<file path="src/rtl/iiitb_sdm_pkg.sv">
// rtl/iiitb_sdm_pkg.sv - shared report-state enum and default sizing for the 1010 match monitor
package iiitb_sdm_pkg;

  typedef enum logic {
    EMPTY = 1'b0,
    FULL  = 1'b1
  } rep_state_t;

  localparam int DEF_WIN_LEN = 16;
  localparam int DEF_CNT_W   = 5;
  localparam int DEF_IRQ_THR = 4;

endpackage

</file>
<file path="src/rtl/iiitb_win_ctr.sv">
// rtl/iiitb_win_ctr.sv - window bit counter and saturating match counter with sticky overflow
// Optional threshold interrupt under IIITB_SDM_IRQ_EN.
module iiitb_win_ctr
  import iiitb_sdm_pkg::*;
#(
  parameter int WIN_LEN = DEF_WIN_LEN,
  parameter int CNT_W   = DEF_CNT_W
`ifdef IIITB_SDM_IRQ_EN
  ,
  parameter int IRQ_THR = DEF_IRQ_THR
`endif
) (
  input  logic             clk,
  input  logic             reset,
  input  logic             bit_vld,
  input  logic             y_in,
  output logic             win_done,
  output logic [CNT_W-1:0] fin_count,
  output logic             fin_ovf
`ifdef IIITB_SDM_IRQ_EN
  ,
  output logic             irq
`endif
);

  localparam int              WW   = $clog2(WIN_LEN);
  localparam logic [WW-1:0]   LAST = WW'(WIN_LEN - 1);
  localparam logic [CNT_W-1:0] SAT = '1;

  logic [WW-1:0]    win_cnt;
  logic [CNT_W-1:0] count, count_nxt;
  logic             ovf, ovf_nxt, inc, at_sat;

  // fin_* already include the current bit, so the final bit of a window lands in its report
  always_comb begin
    inc       = bit_vld & y_in;
    at_sat    = (count == SAT);
    win_done  = bit_vld && (win_cnt == LAST);
    fin_count = (inc && !at_sat) ? count + CNT_W'(1) : count;
    fin_ovf   = ovf | (inc & at_sat);
    count_nxt = win_done ? '0 : fin_count;
    ovf_nxt   = win_done ? 1'b0 : fin_ovf;
  end

  always_ff @(posedge clk or negedge reset) begin
    if (!reset) begin
      win_cnt <= '0;
      count   <= '0;
      ovf     <= 1'b0;
    end else begin
      if (bit_vld) win_cnt <= win_done ? '0 : win_cnt + WW'(1);
      count <= count_nxt;
      ovf   <= ovf_nxt;
    end
  end

`ifdef IIITB_SDM_IRQ_EN
  logic [31:0] count_ext;
  assign count_ext = 32'(count_nxt);

  always_ff @(posedge clk or negedge reset) begin
    if (!reset) irq <= 1'b0;
    else        irq <= (count_ext >= 32'(IRQ_THR));
  end
`endif

endmodule

</file>
<file path="src/rtl/iiitb_sdm_mon.sv">
// rtl/iiitb_sdm_mon.sv - windowed 1010-match monitor with a single-entry report slot
// Optional irq port and threshold logic under IIITB_SDM_IRQ_EN.
module iiitb_sdm_mon
  import iiitb_sdm_pkg::*;
#(
  parameter int WIN_LEN = DEF_WIN_LEN,
  parameter int CNT_W   = DEF_CNT_W
`ifdef IIITB_SDM_IRQ_EN
  ,
  parameter int IRQ_THR = DEF_IRQ_THR
`endif
) (
  input  logic             clk,
  input  logic             reset,
  input  logic             bit_vld,
  input  logic             y_in,
  output logic             rep_valid,
  input  logic             rep_ready,
  output logic [CNT_W-1:0] rep_count,
  output logic             rep_ovf,
  output logic             rep_drop
`ifdef IIITB_SDM_IRQ_EN
  ,
  output logic             irq
`endif
);

  logic             win_done, fin_ovf;
  logic [CNT_W-1:0] fin_count;
  rep_state_t       state_q, state_d;
  logic             load, drop;

  iiitb_win_ctr #(
    .WIN_LEN (WIN_LEN),
    .CNT_W   (CNT_W)
`ifdef IIITB_SDM_IRQ_EN
    ,
    .IRQ_THR (IRQ_THR)
`endif
  ) u_win_ctr (
    .clk       (clk),
    .reset     (reset),
    .bit_vld   (bit_vld),
    .y_in      (y_in),
    .win_done  (win_done),
    .fin_count (fin_count),
    .fin_ovf   (fin_ovf)
`ifdef IIITB_SDM_IRQ_EN
    ,
    .irq       (irq)
`endif
  );

  // A completion while full replaces the slot only if the old report leaves this same cycle
  always_comb begin
    state_d = state_q;
    load    = 1'b0;
    drop    = 1'b0;
    case (state_q)
      EMPTY: begin
        if (win_done) begin
          load    = 1'b1;
          state_d = FULL;
        end
      end
      FULL: begin
        if (win_done) begin
          if (rep_ready) load = 1'b1;
          else           drop = 1'b1;
        end else if (rep_ready) begin
          state_d = EMPTY;
        end
      end
      default: state_d = EMPTY;
    endcase
  end

  always_ff @(posedge clk or negedge reset) begin
    if (!reset) begin
      state_q   <= EMPTY;
      rep_count <= '0;
      rep_ovf   <= 1'b0;
      rep_drop  <= 1'b0;
    end else begin
      state_q  <= state_d;
      rep_drop <= drop;
      if (load) begin
        rep_count <= fin_count;
        rep_ovf   <= fin_ovf;
      end
    end
  end

  assign rep_valid = (state_q == FULL);

endmodule

</file>
<file path="config.mk">
export PLATFORM = asap7
export DESIGN_NAME = iiitb_sdm_mon
export DESIGN_NICKNAME = d
export VERILOG_FILES = /design/src/rtl/iiitb_sdm_pkg.sv /design/src/rtl/iiitb_win_ctr.sv /design/src/rtl/iiitb_sdm_mon.sv
export SDC_FILE = /design/constraint.sdc
export NUM_CORES = 1
export LEC_CHECK = 0
export BUFFER_PORTS_ARGS = -buffer_cell BUFx3_ASAP7_75t_R
export CAP_MARGIN = 20
export CORE_UTILIZATION = 48
export CORNER = TC
export DETAILED_ROUTE_END_ITERATION = 12
export PLACE_DENSITY = 0.7
export SETUP_SLACK_MARGIN = 15.0
export SLEW_MARGIN = 20
export SYNTH_ARGS = -nofsm -noshare
export SYNTH_HDL_FRONTEND = slang
export SYNTH_SLANG_ARGS = --single-unit
</file>
<file path="constraint.sdc">
# times in ps, capacitances in fF
create_clock -name clk -period 320 [get_ports clk]
set_clock_uncertainty 20 [all_clocks]
set_input_delay 64 -clock clk [delete_from_list [all_inputs] [get_ports clk]]
set_output_delay 64 -clock clk [all_outputs]
set_load 10 [all_outputs]
</file>
## Word-level counts from Yosys, hierarchy flattened

Index checks and enable logic that the tools add are counted.

- Muxes and demuxes: 13
- Bitwise gates (word level): 4
- Reductions and logical operators: 3
- Equality and inequality tests: 2
- Add/subtract/negate cells: 2

Operator list:

| cell | number |
|---|---|
| 5-bit two-way mux | 2 |
| 1-bit two-way mux | 8 |
| 5-bit by 1-bit adder with 5-bit output, second input constant | 1 |
| 5-bit equality test, second input constant | 1 |
| 4-bit by 1-bit adder with 4-bit output, second input constant | 1 |
| 4-bit equality test, second input constant | 1 |
| 4-bit two-way mux | 1 |
| 1-bit one-hot mux with 2 select lines | 2 |
| 1-bit AND | 2 |
| 1-bit logical AND | 2 |
| 1-bit logical NOT | 1 |
| 1-bit NOT | 1 |
| 1-bit bitwise OR | 1 |

- Word-level logic and storage cells: 31
- Input bits: 5
- Flip-flop bits (word level): 18
- Output and inout bits: 8

## Depth between registers and ports, before layout

Gate-level depths: netlist (run 1).

- Word-level depth: 5
- Depth in mapped cells: 4
- Mapped depth without buffers: 4

## By module

Synthesis (run 1) repeated with hierarchy kept, for this count alone.

- Cells, all modules: 83
- Area total of the unflattened synthesis: 12.787 um2

Modules (own cells, without submodules):

| module | instances | cells each | area an instance (um2) |
|---|---|---|---|
| iiitb_win_ctr | 1 | 49 | 7.698 |
| iiitb_sdm_mon | 1 | 34 | 5.088 |

## Worst setup path after synthesis (run 1)

Ideal clock, no wire load.

- Path type: reg-to-reg
- From: register u_win_ctr.win_cnt[1]
- To: register rep_count[1]
- Cell stages (with the launch flop): 5
- Library setup time: 22.2 ps
- Data arrival time: 201.5 ps
- Setup slack: 76.3 ps
- Period minus slack after synthesis: 243.7 ps
- Required time: 277.8 ps
- Cells stage by stage: DFFASRHQNx1 -> OR2x2 -> OR5x2 -> AND2x2 -> AOI21x1

- Word-level cells in the longest chain between the ends: 4
- Elaborated cells between the ends (all ways): 5
- Those cells by class: eq/ne: 1; mux: 3; reduce/logical: 1

RTL lines:

| what | line | text |
|---|---|---|
| from (decl) | iiitb_win_ctr.sv:30 | `logic [WW-1:0] win_cnt;` |
| from (signal assigned) | iiitb_win_ctr.sv:51 | `if (bit_vld) win_cnt <= win_done ? '0 : win_cnt + WW'(1);` |
| 4-bit equality test (*) | iiitb_win_ctr.sv:38 | `win_done = bit_vld && (win_cnt == LAST);` |
| 1-bit logical AND (*) | iiitb_win_ctr.sv:38 |  |
| 1-bit two-way mux (on tied branches) | iiitb_sdm_mon.sv:67, iiitb_sdm_mon.sv:61 |  |
| 1-bit one-hot mux with 2 select lines (*) | iiitb_sdm_mon.sv:59 | `case (state_q)` |
| to (signal assigned) | iiitb_sdm_mon.sv:88 | `rep_count <= fin_count;` |
| to (decl) | iiitb_sdm_mon.sv:19 | `output logic [CNT_W-1:0] rep_count,` |

Mark *: on every way between the ends. The rest lies on a longest branch, timed or not.
A chain may end at the register's enable or synchronous reset.

## Final worst setup path (run 1)

Ends and elaborated chain as after synthesis.

==> results.py, run 1 <==
metrics = {
    "setup_path": {
        "cp_data_arrival_time_ps": 261,
        "reg2reg_to": "rep_count[1]$_DFFE_PN0P_",
        "worst-path-max-fanout": 7,
        "worstSetupEndpointType": "flop",
        "r2r.worst_path.cells": 4,
        "startpoint": "u_win_ctr.win_cnt[1]$_DFFE_PN0P_",
        "ff2ff_setup_slack_ps": 66,
        "start_kind": "flop",
        "reg2reg_from": "u_win_ctr.win_cnt[1]$_DFFE_PN0P_",
        "critPathKind": "flop to flop",
        "crit_required_ps": 327,
    },
    "power_and_ir_drop": {
        "intPower_w": 0.000189,
        "peakVddDrop_mv": 9.27,
        "power_frac_clock_pct": 8.8,
        "combPwrFrac_pct": 49.7,
        "powerDensity_mw_per_mm2": 20600,
        "swShare_pct": 42.0,
        "switchingPower_w": 0.000137,
        "leakagePower_nw": 9.91,
        "p_seq_share_pct": 41.4,
    },
    "sta": {
        "setup_tns_ps": 0,
        "timing.final.crit_share_pct": 79.4,
        "postLayoutSetupSlackWorst_ps": 66.1,
        "setup_viol": 0,
        "rsz0062_at_grt": "false",
        "worst_slew_pin_slew_ps": 57.3,
        "hold_violations": 0,
        "relSlewSlack_pct": 82.1,
        "fin_crit_ps": 254,
        "max_freq_mhz": 3940,
        "drv_slew": 0,
    },
    "cts": {
        "cts_tree": "done",
        "clk_latency_ps": 44,
        "cts_hold_buf": 1,
        "cts_buffers": 3,
        "path_clk_slew_ps": 28,
        "cts_resized": 0,
        "cts_buffer_depth": 2,
        "htreeDepth": 1,
        "clock-sinks": 18,
        "post-cts-setup-buffers": 0,
        "cts-root-buf": "BUFx2",
    },
    "global_route": {
        "grt_max_degree": 19,
        "track_usage_pct": 5.52,
        "grt_pass1_wl_um": 356,
        "grt-ovfl-total": 0,
        "grt_pass1_vias": 827,
    },
    "synth": {
        "synth_area_leaders": "DFFASRHQNx1, AND2x2, INVx1",
        "async_flop_share_pct": 100,
        "netlist_instances": 86,
        "yosysTopAreaCell": "DFFASRHQNx1",
        "synth.avg_cell_area_um2": 0.147,
        "synth_common_cells": "DFFASRHQNx1, INVx1, AND2x2",
        "synth.top_cell.area_share_pct": 53.9,
        "syn_area_um2": 12.7,
        "yosys_warnings": 1,
        "synth-main-ff-cell": "DFFASRHQNx1",
        "synth.most_common_cell": "DFFASRHQNx1",
        "yosysSeqAreaShare_pct": 53.9,
        "synth.distinct_cells": 21,
        "ys_seq_elements": 18,
    },
    "finish": {
        "layout-drive-gt1-share_pct": 35.3,
        "area_growth_pct": 24.8,
        "final_nets": 126,
        "antennaDiodeCount": 0,
        "fin_util_pct": 64.0,
        "regArea_um2": 6.82,
        "multiInputGateArea_um2": 5.09,
        "fillers": 141,
    },
    "floorplan": {
        "fp-row-count": 18,
        "die_w_um": 7.13,
        "start_util_pct": 51.3,
        "die-area_um2": 50.9,
        "io_pins": 13,
        "core_um2": 24.7,
        "die_h_um": 7.13,
    },
    "route": {
        "vias_per_cell": 5.32,
        "routedWlPerCell_um": 1.25,
        "drtIter0Drc": 8,
        "route.vias.total": 825,
        "drt_first_pass_iters": 2,
        "ant_nets": 0,
        "route.detailed.drc": 0,
        "routed_wl_um": 193,
    },
    "job": {
        "drv_cap": 0,
    },
    "worst_hold_path": {
        "hold_path.class": "input port to asynchronous set/reset pin",
    },
    "place": {
        "portBuffers": 12,
        "place.detailed.hpwl_um": 149,
        "dp_slack_ps": 68.5,
        "gp_congestion": 0.483,
    },
    "run_status": {
        "status": "complete, no violations",
    },
}
==> layout make-up <==
class	instances	area share [%]
Clock buffer	3	1.39
Inverter	16	4.43
Multi-Input combinational cell	51	32.2
Sequential cell	18	43.2
Tap cell	36	6.65
Tie cell	18	4.99
Timing Repair Buffer	13	7.11
==> worst max-delay path: stages, from the launching register on <==
cell and delay [ps]:
DFFASRHQNx1 78, OR2x2 32, OR5x2 66, AND2x2 28
AOI21x1 12
==> worst max path at each step <==
stage | end
after floorplan | rep_count[1]$_DFFE_PN0P_
after global placement | rep_count[1]$_DFFE_PN0P_
final | rep_count[1]$_DFFE_PN0P_
after detailed placement | rep_count[1]$_DFFE_PN0P_
after global routing | rep_count[1]$_DFFE_PN0P_
after CTS | rep_count[1]$_DFFE_PN0P_
==> logic make-up (layout without fill, tap and decap cells) <==
kind of cell | count (synthesis) | after routing | share of synthesized area [%]
buf+inv | 16 | 32 | 5.53
simple gates | 35 | 35 | 25.3
other cells | 1 | 18 | 0.346
xor+xnor | 3 | 3 | 3.80
flops | 18 | 18 | 53.9
compound gates | 13 | 13 | 11.1
==> sequential cells by signal (all words and copies together) (netlist names) <==
name,flops
rep_count,5
u_win_ctr.count,5
rep_valid,1
rep_drop,1
u_win_ctr.win_cnt,4
u_win_ctr.ovf,1
rep_ovf,1
==> layout by cell type, fill, tap and decap left out, types with 3 or more instances in the layout <==
master and instances:
OA21x2 5, BUFx3 12, OR2x2 5, AND2x2 10, OR3x1 4, NOR2x1 4, DFFASRHQNx1 18, NAND2x1 3
INVx1 16, TIEHIx1 18, BUFx2 4, AND4x1 3
==> power by group through the flow <==
stage	Clock (W)	Combinational (W)	Sequential (W)
finish	0.0000287	0.000162	0.000135
global route	0.0000315	0.000169	0.000137
CTS	0.0000296	0.000163	0.000135
detailed placement	0	0.000162	0.000137
global placement	0	0.000161	0.000136
floorplan	0	0.000134	0.000133
==> metrics by stage <==
| step | cells | hold slack, ps | area, um2 | power [W] |
|---|---|---|---|---|
| after floorplan | 103 | 22.8 | 13.4 | 0.000268 |
| after global placement | 151 | 48.5 | 15.5 | 0.000297 |
| after detailed placement | 151 | 48.9 | 15.5 | 0.000299 |
| after CTS | 155 | 10.4 | 15.8 | 0.000327 |
| after global routing | 155 | 10.3 | 15.8 | 0.000338 |
| final | 155 | 10.7 | 15.8 | 0.000326 |
==> metal layers <==
| metal | up-vias | global-route usage, % | routed length, um |
|---|---|---|---|
| M1 | 325 | - | - |
| M2 | 448 | 12.2 | 76 |
| M3 | 43 | 10.8 | 90 |
| M4 | 9 | 1.74 | 20 |
| M5 | 0 | 2.37 | 6 |
| M6 | 0 | 0 | 0 |
| M7 | - | 0 | 0 |
(Power assumes the default switching activity.)
==> run 2, diff against run 1 <==
--- a/config.mk
+++ b/config.mk
@@ -10,7 +10,7 @@
 export CORE_UTILIZATION = 48
 export CORNER = TC
 export DETAILED_ROUTE_END_ITERATION = 12
-export PLACE_DENSITY = 0.7
+export PLACE_DENSITY = 0.72
 export SETUP_SLACK_MARGIN = 15.0
 export SLEW_MARGIN = 20
 export SYNTH_ARGS = -nofsm -noshare
==> constraint.sdc (replaced) <==
# times in ps, capacitances in fF
create_clock -name clk -period 220 [get_ports clk]
set_clock_uncertainty 20 [all_clocks]
set_input_delay 44 -clock clk [delete_from_list [all_inputs] [get_ports clk]]
set_output_delay 44 -clock clk [all_outputs]
set_load 10 [all_outputs]
==> results.py, run 2 (synthesis results as in run 1) <==
metrics = {
    "place": {
        "placedCellCount": 164,
        "place.detailed.hpwl_um": 167,
        "dp_slack_ps": -7.44,
        "gp_congestion": 0.479,
        "portBuffers": 12,
    },
    "floorplan": {
        "fp-row-count": 18,
        "start_util_pct": 51.3,
        "core_um2": 24.7,
        "die_h_um": 7.13,
        "die_w_um": 7.13,
        "io_pins": 13,
        "die-area_um2": 50.9,
    },
    "setup_path": {
        "start_kind": "flop",
        "worstSetupEndpointType": "output port",
        "ff2ff_setup_slack_ps": -10,
        "crit_required_ps": 156,
        "worst-path-max-fanout": 2,
        "cp_data_arrival_time_ps": 167,
        "critPathKind": "flop to output port",
    },
    "route": {
        "vias_per_cell": 5.27,
        "routedWlPerCell_um": 1.27,
        "route.detailed.drc": 0,
        "drtIter0Drc": 5,
        "drt_first_pass_iters": 2,
        "ant_nets": 0,
        "route.vias.total": 954,
        "routed_wl_um": 230,
    },
    "global_route": {
        "grt_pass1_wl_um": 408,
        "grt_max_degree": 19,
        "grt-ovfl-total": 0,
        "grt_pass1_vias": 958,
        "track_usage_pct": 6.33,
    },
    "sta": {
        "setup_tns_ps": -63.8,
        "postLayoutSetupSlackWorst_ps": -11.1,
        "fin_crit_ps": 231,
        "worst_slew_pin_slew_ps": 76.4,
        "drv_slew": 0,
        "timing.final.crit_share_pct": 105,
        "relSlewSlack_pct": 76.1,
        "max_freq_mhz": 4330,
        "rsz0062_at_grt": "true",
        "setup_viol": 9,
        "hold_violations": 0,
    },
    "finish": {
        "final_common_cell": "BUFx3",
        "antennaDiodeCount": 0,
        "instances_no_fill": 181,
        "top_regs": "rep_count: 5 flops, u_win_ctr.count: 5 flops, u_win_ctr.win_cnt: 4 flops",
        "final_nets": 152,
        "area_growth_pct": 47.9,
        "final_cell_mix": "BUFx3, DFFASRHQNx1, TIEHIx1",
        "fin_util_pct": 75.9,
        "layout-drive-gt1-share_pct": 51.0,
    },
    "cts": {
        "cts_tree": "done",
        "clock-sinks": 18,
        "clk_latency_ps": 44,
        "cts-root-buf": "BUFx2",
        "cts_buffer_depth": 2,
        "htreeDepth": 1,
        "path_clk_slew_ps": 29,
        "cts_buffers": 3,
    },
    "job": {
        "drv_cap": 0,
    },
    "power_and_ir_drop": {
        "powerDensity_mw_per_mm2": 31300,
        "peakVddDrop_mv": 16.2,
        "total_power_w": 0.000587,
        "leakagePower_nw": 14.5,
    },
    "run_status": {
        "status": "complete, but fails checks",
        "violations": "negative setup slack",
    },
    "worst_hold_path": {
        "hold_path.class": "input port to flop",
    },
}
run 2: changes by cell type in the layout (fill, tap and decap cells not counted), sizes merged:
cell  change
BUF      +26
run 2: timing repair:
item / in CTS / in global routing
endpoints found under the hold margin: 18 / 0
gates resized for setup: 20 / 3
hold buffers: 2 / 0
endpoints found under the setup margin: 22 / 23
cloned: 0 / 0
setup buffers: 9 / 3
pin swaps: 10 / 4
run 2: final timing paths:
check                      cells past startpoint                          endpoint                         start
setup / recovery                               3                         rep_valid           rep_valid$_DFF_PN0_
hold / removal                                 3                rep_drop$_DFF_PN0_                     rep_ready
setup reg to reg                               5          rep_count[0]$_DFFE_PN0P_  u_win_ctr.count[3]$_DFF_PN0_
hold reg to reg                                2          rep_count[1]$_DFFE_PN0P_      rep_count[1]$_DFFE_PN0P_
max in group asynchronous                      3          rep_count[4]$_DFFE_PN0P_                         reset
min in group asynchronous                      3  u_win_ctr.win_cnt[3]$_DFFE_PN0P_                         reset
run 2: where the power goes:
group	total, W	switching (W)	internal, W
sequential	0.000181	0.0000265	0.000155
combinational	0.000364	0.000172	0.000193
clock	0.0000411	0.0000269	0.0000142
total	0.000587	0.000225	0.000362
run 2: per-layer routing:
metal	vias to the layer above	routed length [um]	part of all wire [%]	global-route usage, %
M4	10	25	11	2.07
M5	0	8	3.5	1.86
M2	503	76	33	13.2
M7	-	0	0	0
M1	377	-	-	-
M3	64	119	52	13.6
M6	0	0	0	0
run 2: stage by stage:
step | area (um2) | hold slack [ps]
after floorplan | 13.4 | 2.84
after global placement | 16.7 | 28.4
after detailed placement | 16.7 | 28.7
after CTS | 18.4 | 6.74
after global routing | 18.7 | 8.06
final | 18.7 | 7.51
run 2: layout make-up:
type / count / area (um2)
Sequential cell: 18 / 6.82
Fill cell: 110 / 5.95
Multi-Input combinational cell: 51 / 5.16
Timing Repair Buffer: 39 / 3.91
Tap cell: 36 / 1.05
Tie cell: 18 / 0.787
Inverter: 16 / 0.773
Clock buffer: 3 / 0.219
run 2: worst max-delay path, stage by stage (launching register included):
cell	delay [ps]
DFFASRHQNx1	68
BUFx3	26
INVx2	8
BUFx6f	21
==> run 3, diff against run 2 <==
--- a/config.mk
+++ b/config.mk
@@ -5,6 +5,7 @@
 export SDC_FILE = /design/constraint.sdc
 export NUM_CORES = 1
 export LEC_CHECK = 0
+export ABC_AREA = 1
 export BUFFER_PORTS_ARGS = -buffer_cell BUFx3_ASAP7_75t_R
 export CAP_MARGIN = 20
 export CORE_UTILIZATION = 48
==> results.py, run 3 <==
metrics = {
    "synth": {
        "syn_area_um2": 14.6,
        "synth_area_leaders": "DFFASRHQNx1, NOR2x1, AOI21x1",
        "synth-main-ff-cell": "DFFASRHQNx1",
        "ys_seq_elements": 18,
        "synth.top_cell.area_share_pct": 46.7,
        "synth.distinct_cells": 23,
        "synth.avg_cell_area_um2": 0.155,
        "async_flop_share_pct": 100,
        "netlist_instances": 94,
        "yosysSeqAreaShare_pct": 46.7,
        "yosysTopAreaCell": "DFFASRHQNx1",
        "yosys_warnings": 1,
        "synth.most_common_cell": "DFFASRHQNx1",
        "synth_common_cells": "DFFASRHQNx1, INVx1, NOR2x1",
    },
    "setup_path": {
        "worst-path-max-fanout": 4,
        "start_kind": "flop",
        "cp_data_arrival_time_ps": 237,
        "cpPeakStageDelay_ps": 74,
        "critPathKind": "flop to flop",
        "cpMaxStageDelayCell": "DFFASRHQNx1",
        "cp_common_cell": "NAND2x2",
        "cp_cell_sequence": "NOR2x1 -> NAND2x2 -> BUFx3 -> OAI21x1 -> NAND2x2 -> NAND2x2",
        "worstSetupEndpointType": "flop",
        "crit_required_ps": 228,
    },
    "cts": {
        "cts_tree": "done",
        "path_clk_slew_ps": 31,
        "cts-root-buf": "BUFx2",
        "cts_buffer_depth": 2,
        "cts_buffers": 3,
        "htreeDepth": 1,
        "clk_latency_ps": 45,
        "clock-sinks": 18,
    },
    "run_status": {
        "violations": "negative setup slack",
        "status": "complete, but fails checks",
    },
    "floorplan": {
        "fp-row-count": 20,
        "die-area_um2": 56.5,
        "die_w_um": 7.52,
        "die_h_um": 7.52,
        "start_util_pct": 49.6,
        "io_pins": 13,
        "core_um2": 29.5,
    },
    "power_and_ir_drop": {
        "power_frac_clock_pct": 8.7,
        "p_seq_share_pct": 28.8,
        "leakagePower_nw": 16.5,
        "peakVddDrop_mv": 16.5,
        "combPwrFrac_pct": 62.5,
        "intPower_w": 0.000377,
        "swShare_pct": 43.7,
        "powerDensity_mw_per_mm2": 31300,
        "total_power_w": 0.000670,
        "switchingPower_w": 0.000293,
    },
    "sta": {
        "worst_slew_pin_slew_ps": 74.1,
        "timing.final.crit_share_pct": 104,
        "setup_viol": 8,
        "relSlewSlack_pct": 76.8,
        "whs_ps": 7.34,
        "hold_violations": 0,
        "fin_crit_ps": 229,
        "max_freq_mhz": 4380,
        "postLayoutSetupSlackWorst_ps": -8.55,
        "rsz0062_at_grt": "true",
        "drv_slew": 0,
    },
    "global_route": {
        "grt_pass1_vias": 1019,
        "grt-ovfl-total": 0,
        "gr-usage-m2_pct": 10.7,
        "grt_pass1_wl_um": 432,
        "top_usage_layer": "M3",
        "grt_util_m4_pct": 1.22,
        "use_m3_pct": 13.7,
        "track_usage_pct": 5.94,
        "grt_max_degree": 19,
    },
    "finish": {
        "antennaDiodeCount": 0,
        "top_regs": "rep_count: 5 flops, u_win_ctr.count: 5 flops, u_win_ctr.win_cnt: 4 flops",
        "final_nets": 163,
        "instances_no_fill": 197,
        "layout-drive-gt1-share_pct": 48.4,
        "final_cell_mix": "BUFx3, DFFASRHQNx1, TIEHIx1",
        "area_growth_pct": 46.6,
        "fin_util_pct": 72.7,
        "fillers": 137,
        "final_common_cell": "BUFx3",
    },
    "route": {
        "route.detailed.drc": 0,
        "routedWlPerCell_um": 1.25,
        "drtIter0Drc": 30,
        "vias_per_cell": 4.93,
        "route.vias.total": 972,
        "drt_first_pass_iters": 2,
        "ant_nets": 0,
        "routed_wl_um": 247,
    },
    "place": {
        "portBuffers": 12,
        "placedCellCount": 178,
        "dp_slack_ps": -8.09,
        "place.detailed.hpwl_um": 190,
        "gp_congestion": 0.474,
    },
    "job": {
        "drv_cap": 0,
    },
    "worst_hold_path": {
        "hold_path.class": "input port to flop",
    },
}
==> run 3: cell count changes after synthesis, moves of 4 or more <==
cell | previous run | this run
AND2x2 | 10 | 3
NAND2x1 | 3 | 9
NOR2x2 | 0 | 4
OAI21x1 | 2 | 7
NOR2x1 | 4 | 11
OR3x1 | 4 | 0
AOI21x1 | 2 | 8
INVx1 | 16 | 12
OR2x2 | 5 | 0
OA21x2 | 5 | 1
NAND2x2 | 0 | 4
==> run 3: cell families (layout without fill, tap and decap cells) <==
logic type / after synthesis / count (layout) / share of synthesized area, %
buffers and inverters: 17 / 63 / 6.29
AO/OA/AOI/OAI: 17 / 17 / 13.3
other: 1 / 18 / 0.299
AND/OR/NAND/NOR: 36 / 36 / 27.7
flip-flops: 18 / 18 / 46.7
XOR/XNOR: 5 / 5 / 5.69
==> run 3: critical path, delay by kind of cell, from the launching register on <==
family | cells | cell delay, ps
AO/OA/AOI/OAI | 1 | 20
buffers and inverters | 1 | 23
flip-flops | 1 | 74
AND/OR/NAND/NOR | 4 | 73
==> run 3: worst paths after layout <==
| path | from | end | slack (ps) | cells after the start |
|---|---|---|---|---|
| setup / recovery | u_win_ctr.count[2]$_DFF_PN0_ | rep_count[4]$_DFFE_PN0P_ | -9 | 6 |
| hold / removal | bit_vld | u_win_ctr.win_cnt[0]$_DFFE_PN0P_ | 7 | 2 |
| setup reg to reg | u_win_ctr.count[2]$_DFF_PN0_ | rep_count[4]$_DFFE_PN0P_ | -9 | 6 |
| hold reg to reg | u_win_ctr.ovf$_DFF_PN0_ | rep_ovf$_DFFE_PN0P_ | 49 | 2 |
| max in group asynchronous | reset | rep_drop$_DFF_PN0_ | 146 | 3 |
| min in group asynchronous | reset | rep_valid$_DFF_PN0_ | 11 | 3 |
==> run 3: routing by layer <==
layer | part of all wire [%] | wire length, um
M7 | 0 | 0
M5 | 4.9 | 12
M3 | 58 | 144
M2 | 31 | 76
M4 | 5.7 | 14
M6 | 0 | 0
==> run 3: final cells by class <==
type	count	area, um2	area share (%)
multi-input combinational	58	7.00	32.7
clock buffer	4	0.394	1.84
timing repair buffer	44	4.40	20.6
sequential	18	6.82	31.9
tap	40	1.17	5.45
inverter	15	0.846	3.95
tie	18	0.787	3.68
==> run 3: through the flow <==
stage / area [um2] / TNS [ps]
5_1_grt: 21.4 / -105
3_3_place_gp: 19.0 / -11.8
6_report: 21.4 / -34.2
4_1_cts: 20.7 / -38.7
2_1_floorplan: 15.5 / -63.9
3_5_place_dp: 19.0 / -33.2
==> run 3: what timing repair did <==
action | CTS | global route
hold buffers | 2 | 0
pin swaps | 7 | 4
gates resized for setup | 22 | 3
setup buffers | 7 | 6
setup endpoints to repair | 24 | 24
hold endpoints to repair | 18 | 0
==> run 3: power by group through the flow <==
| stage | sequential (W) | clock [W] | combinational, W |
|---|---|---|---|
| 2_1_floorplan | 0.000198 | 0 | 0.000249 |
| 3_3_place_gp | 0.000192 | 0 | 0.000337 |
| 3_5_place_dp | 0.000194 | 0 | 0.000341 |
| 4_1_cts | 0.000193 | 0.0000591 | 0.000392 |
| 5_1_grt | 0.000195 | 0.0000632 | 0.000432 |
| 6_report | 0.000193 | 0.0000585 | 0.000419 |
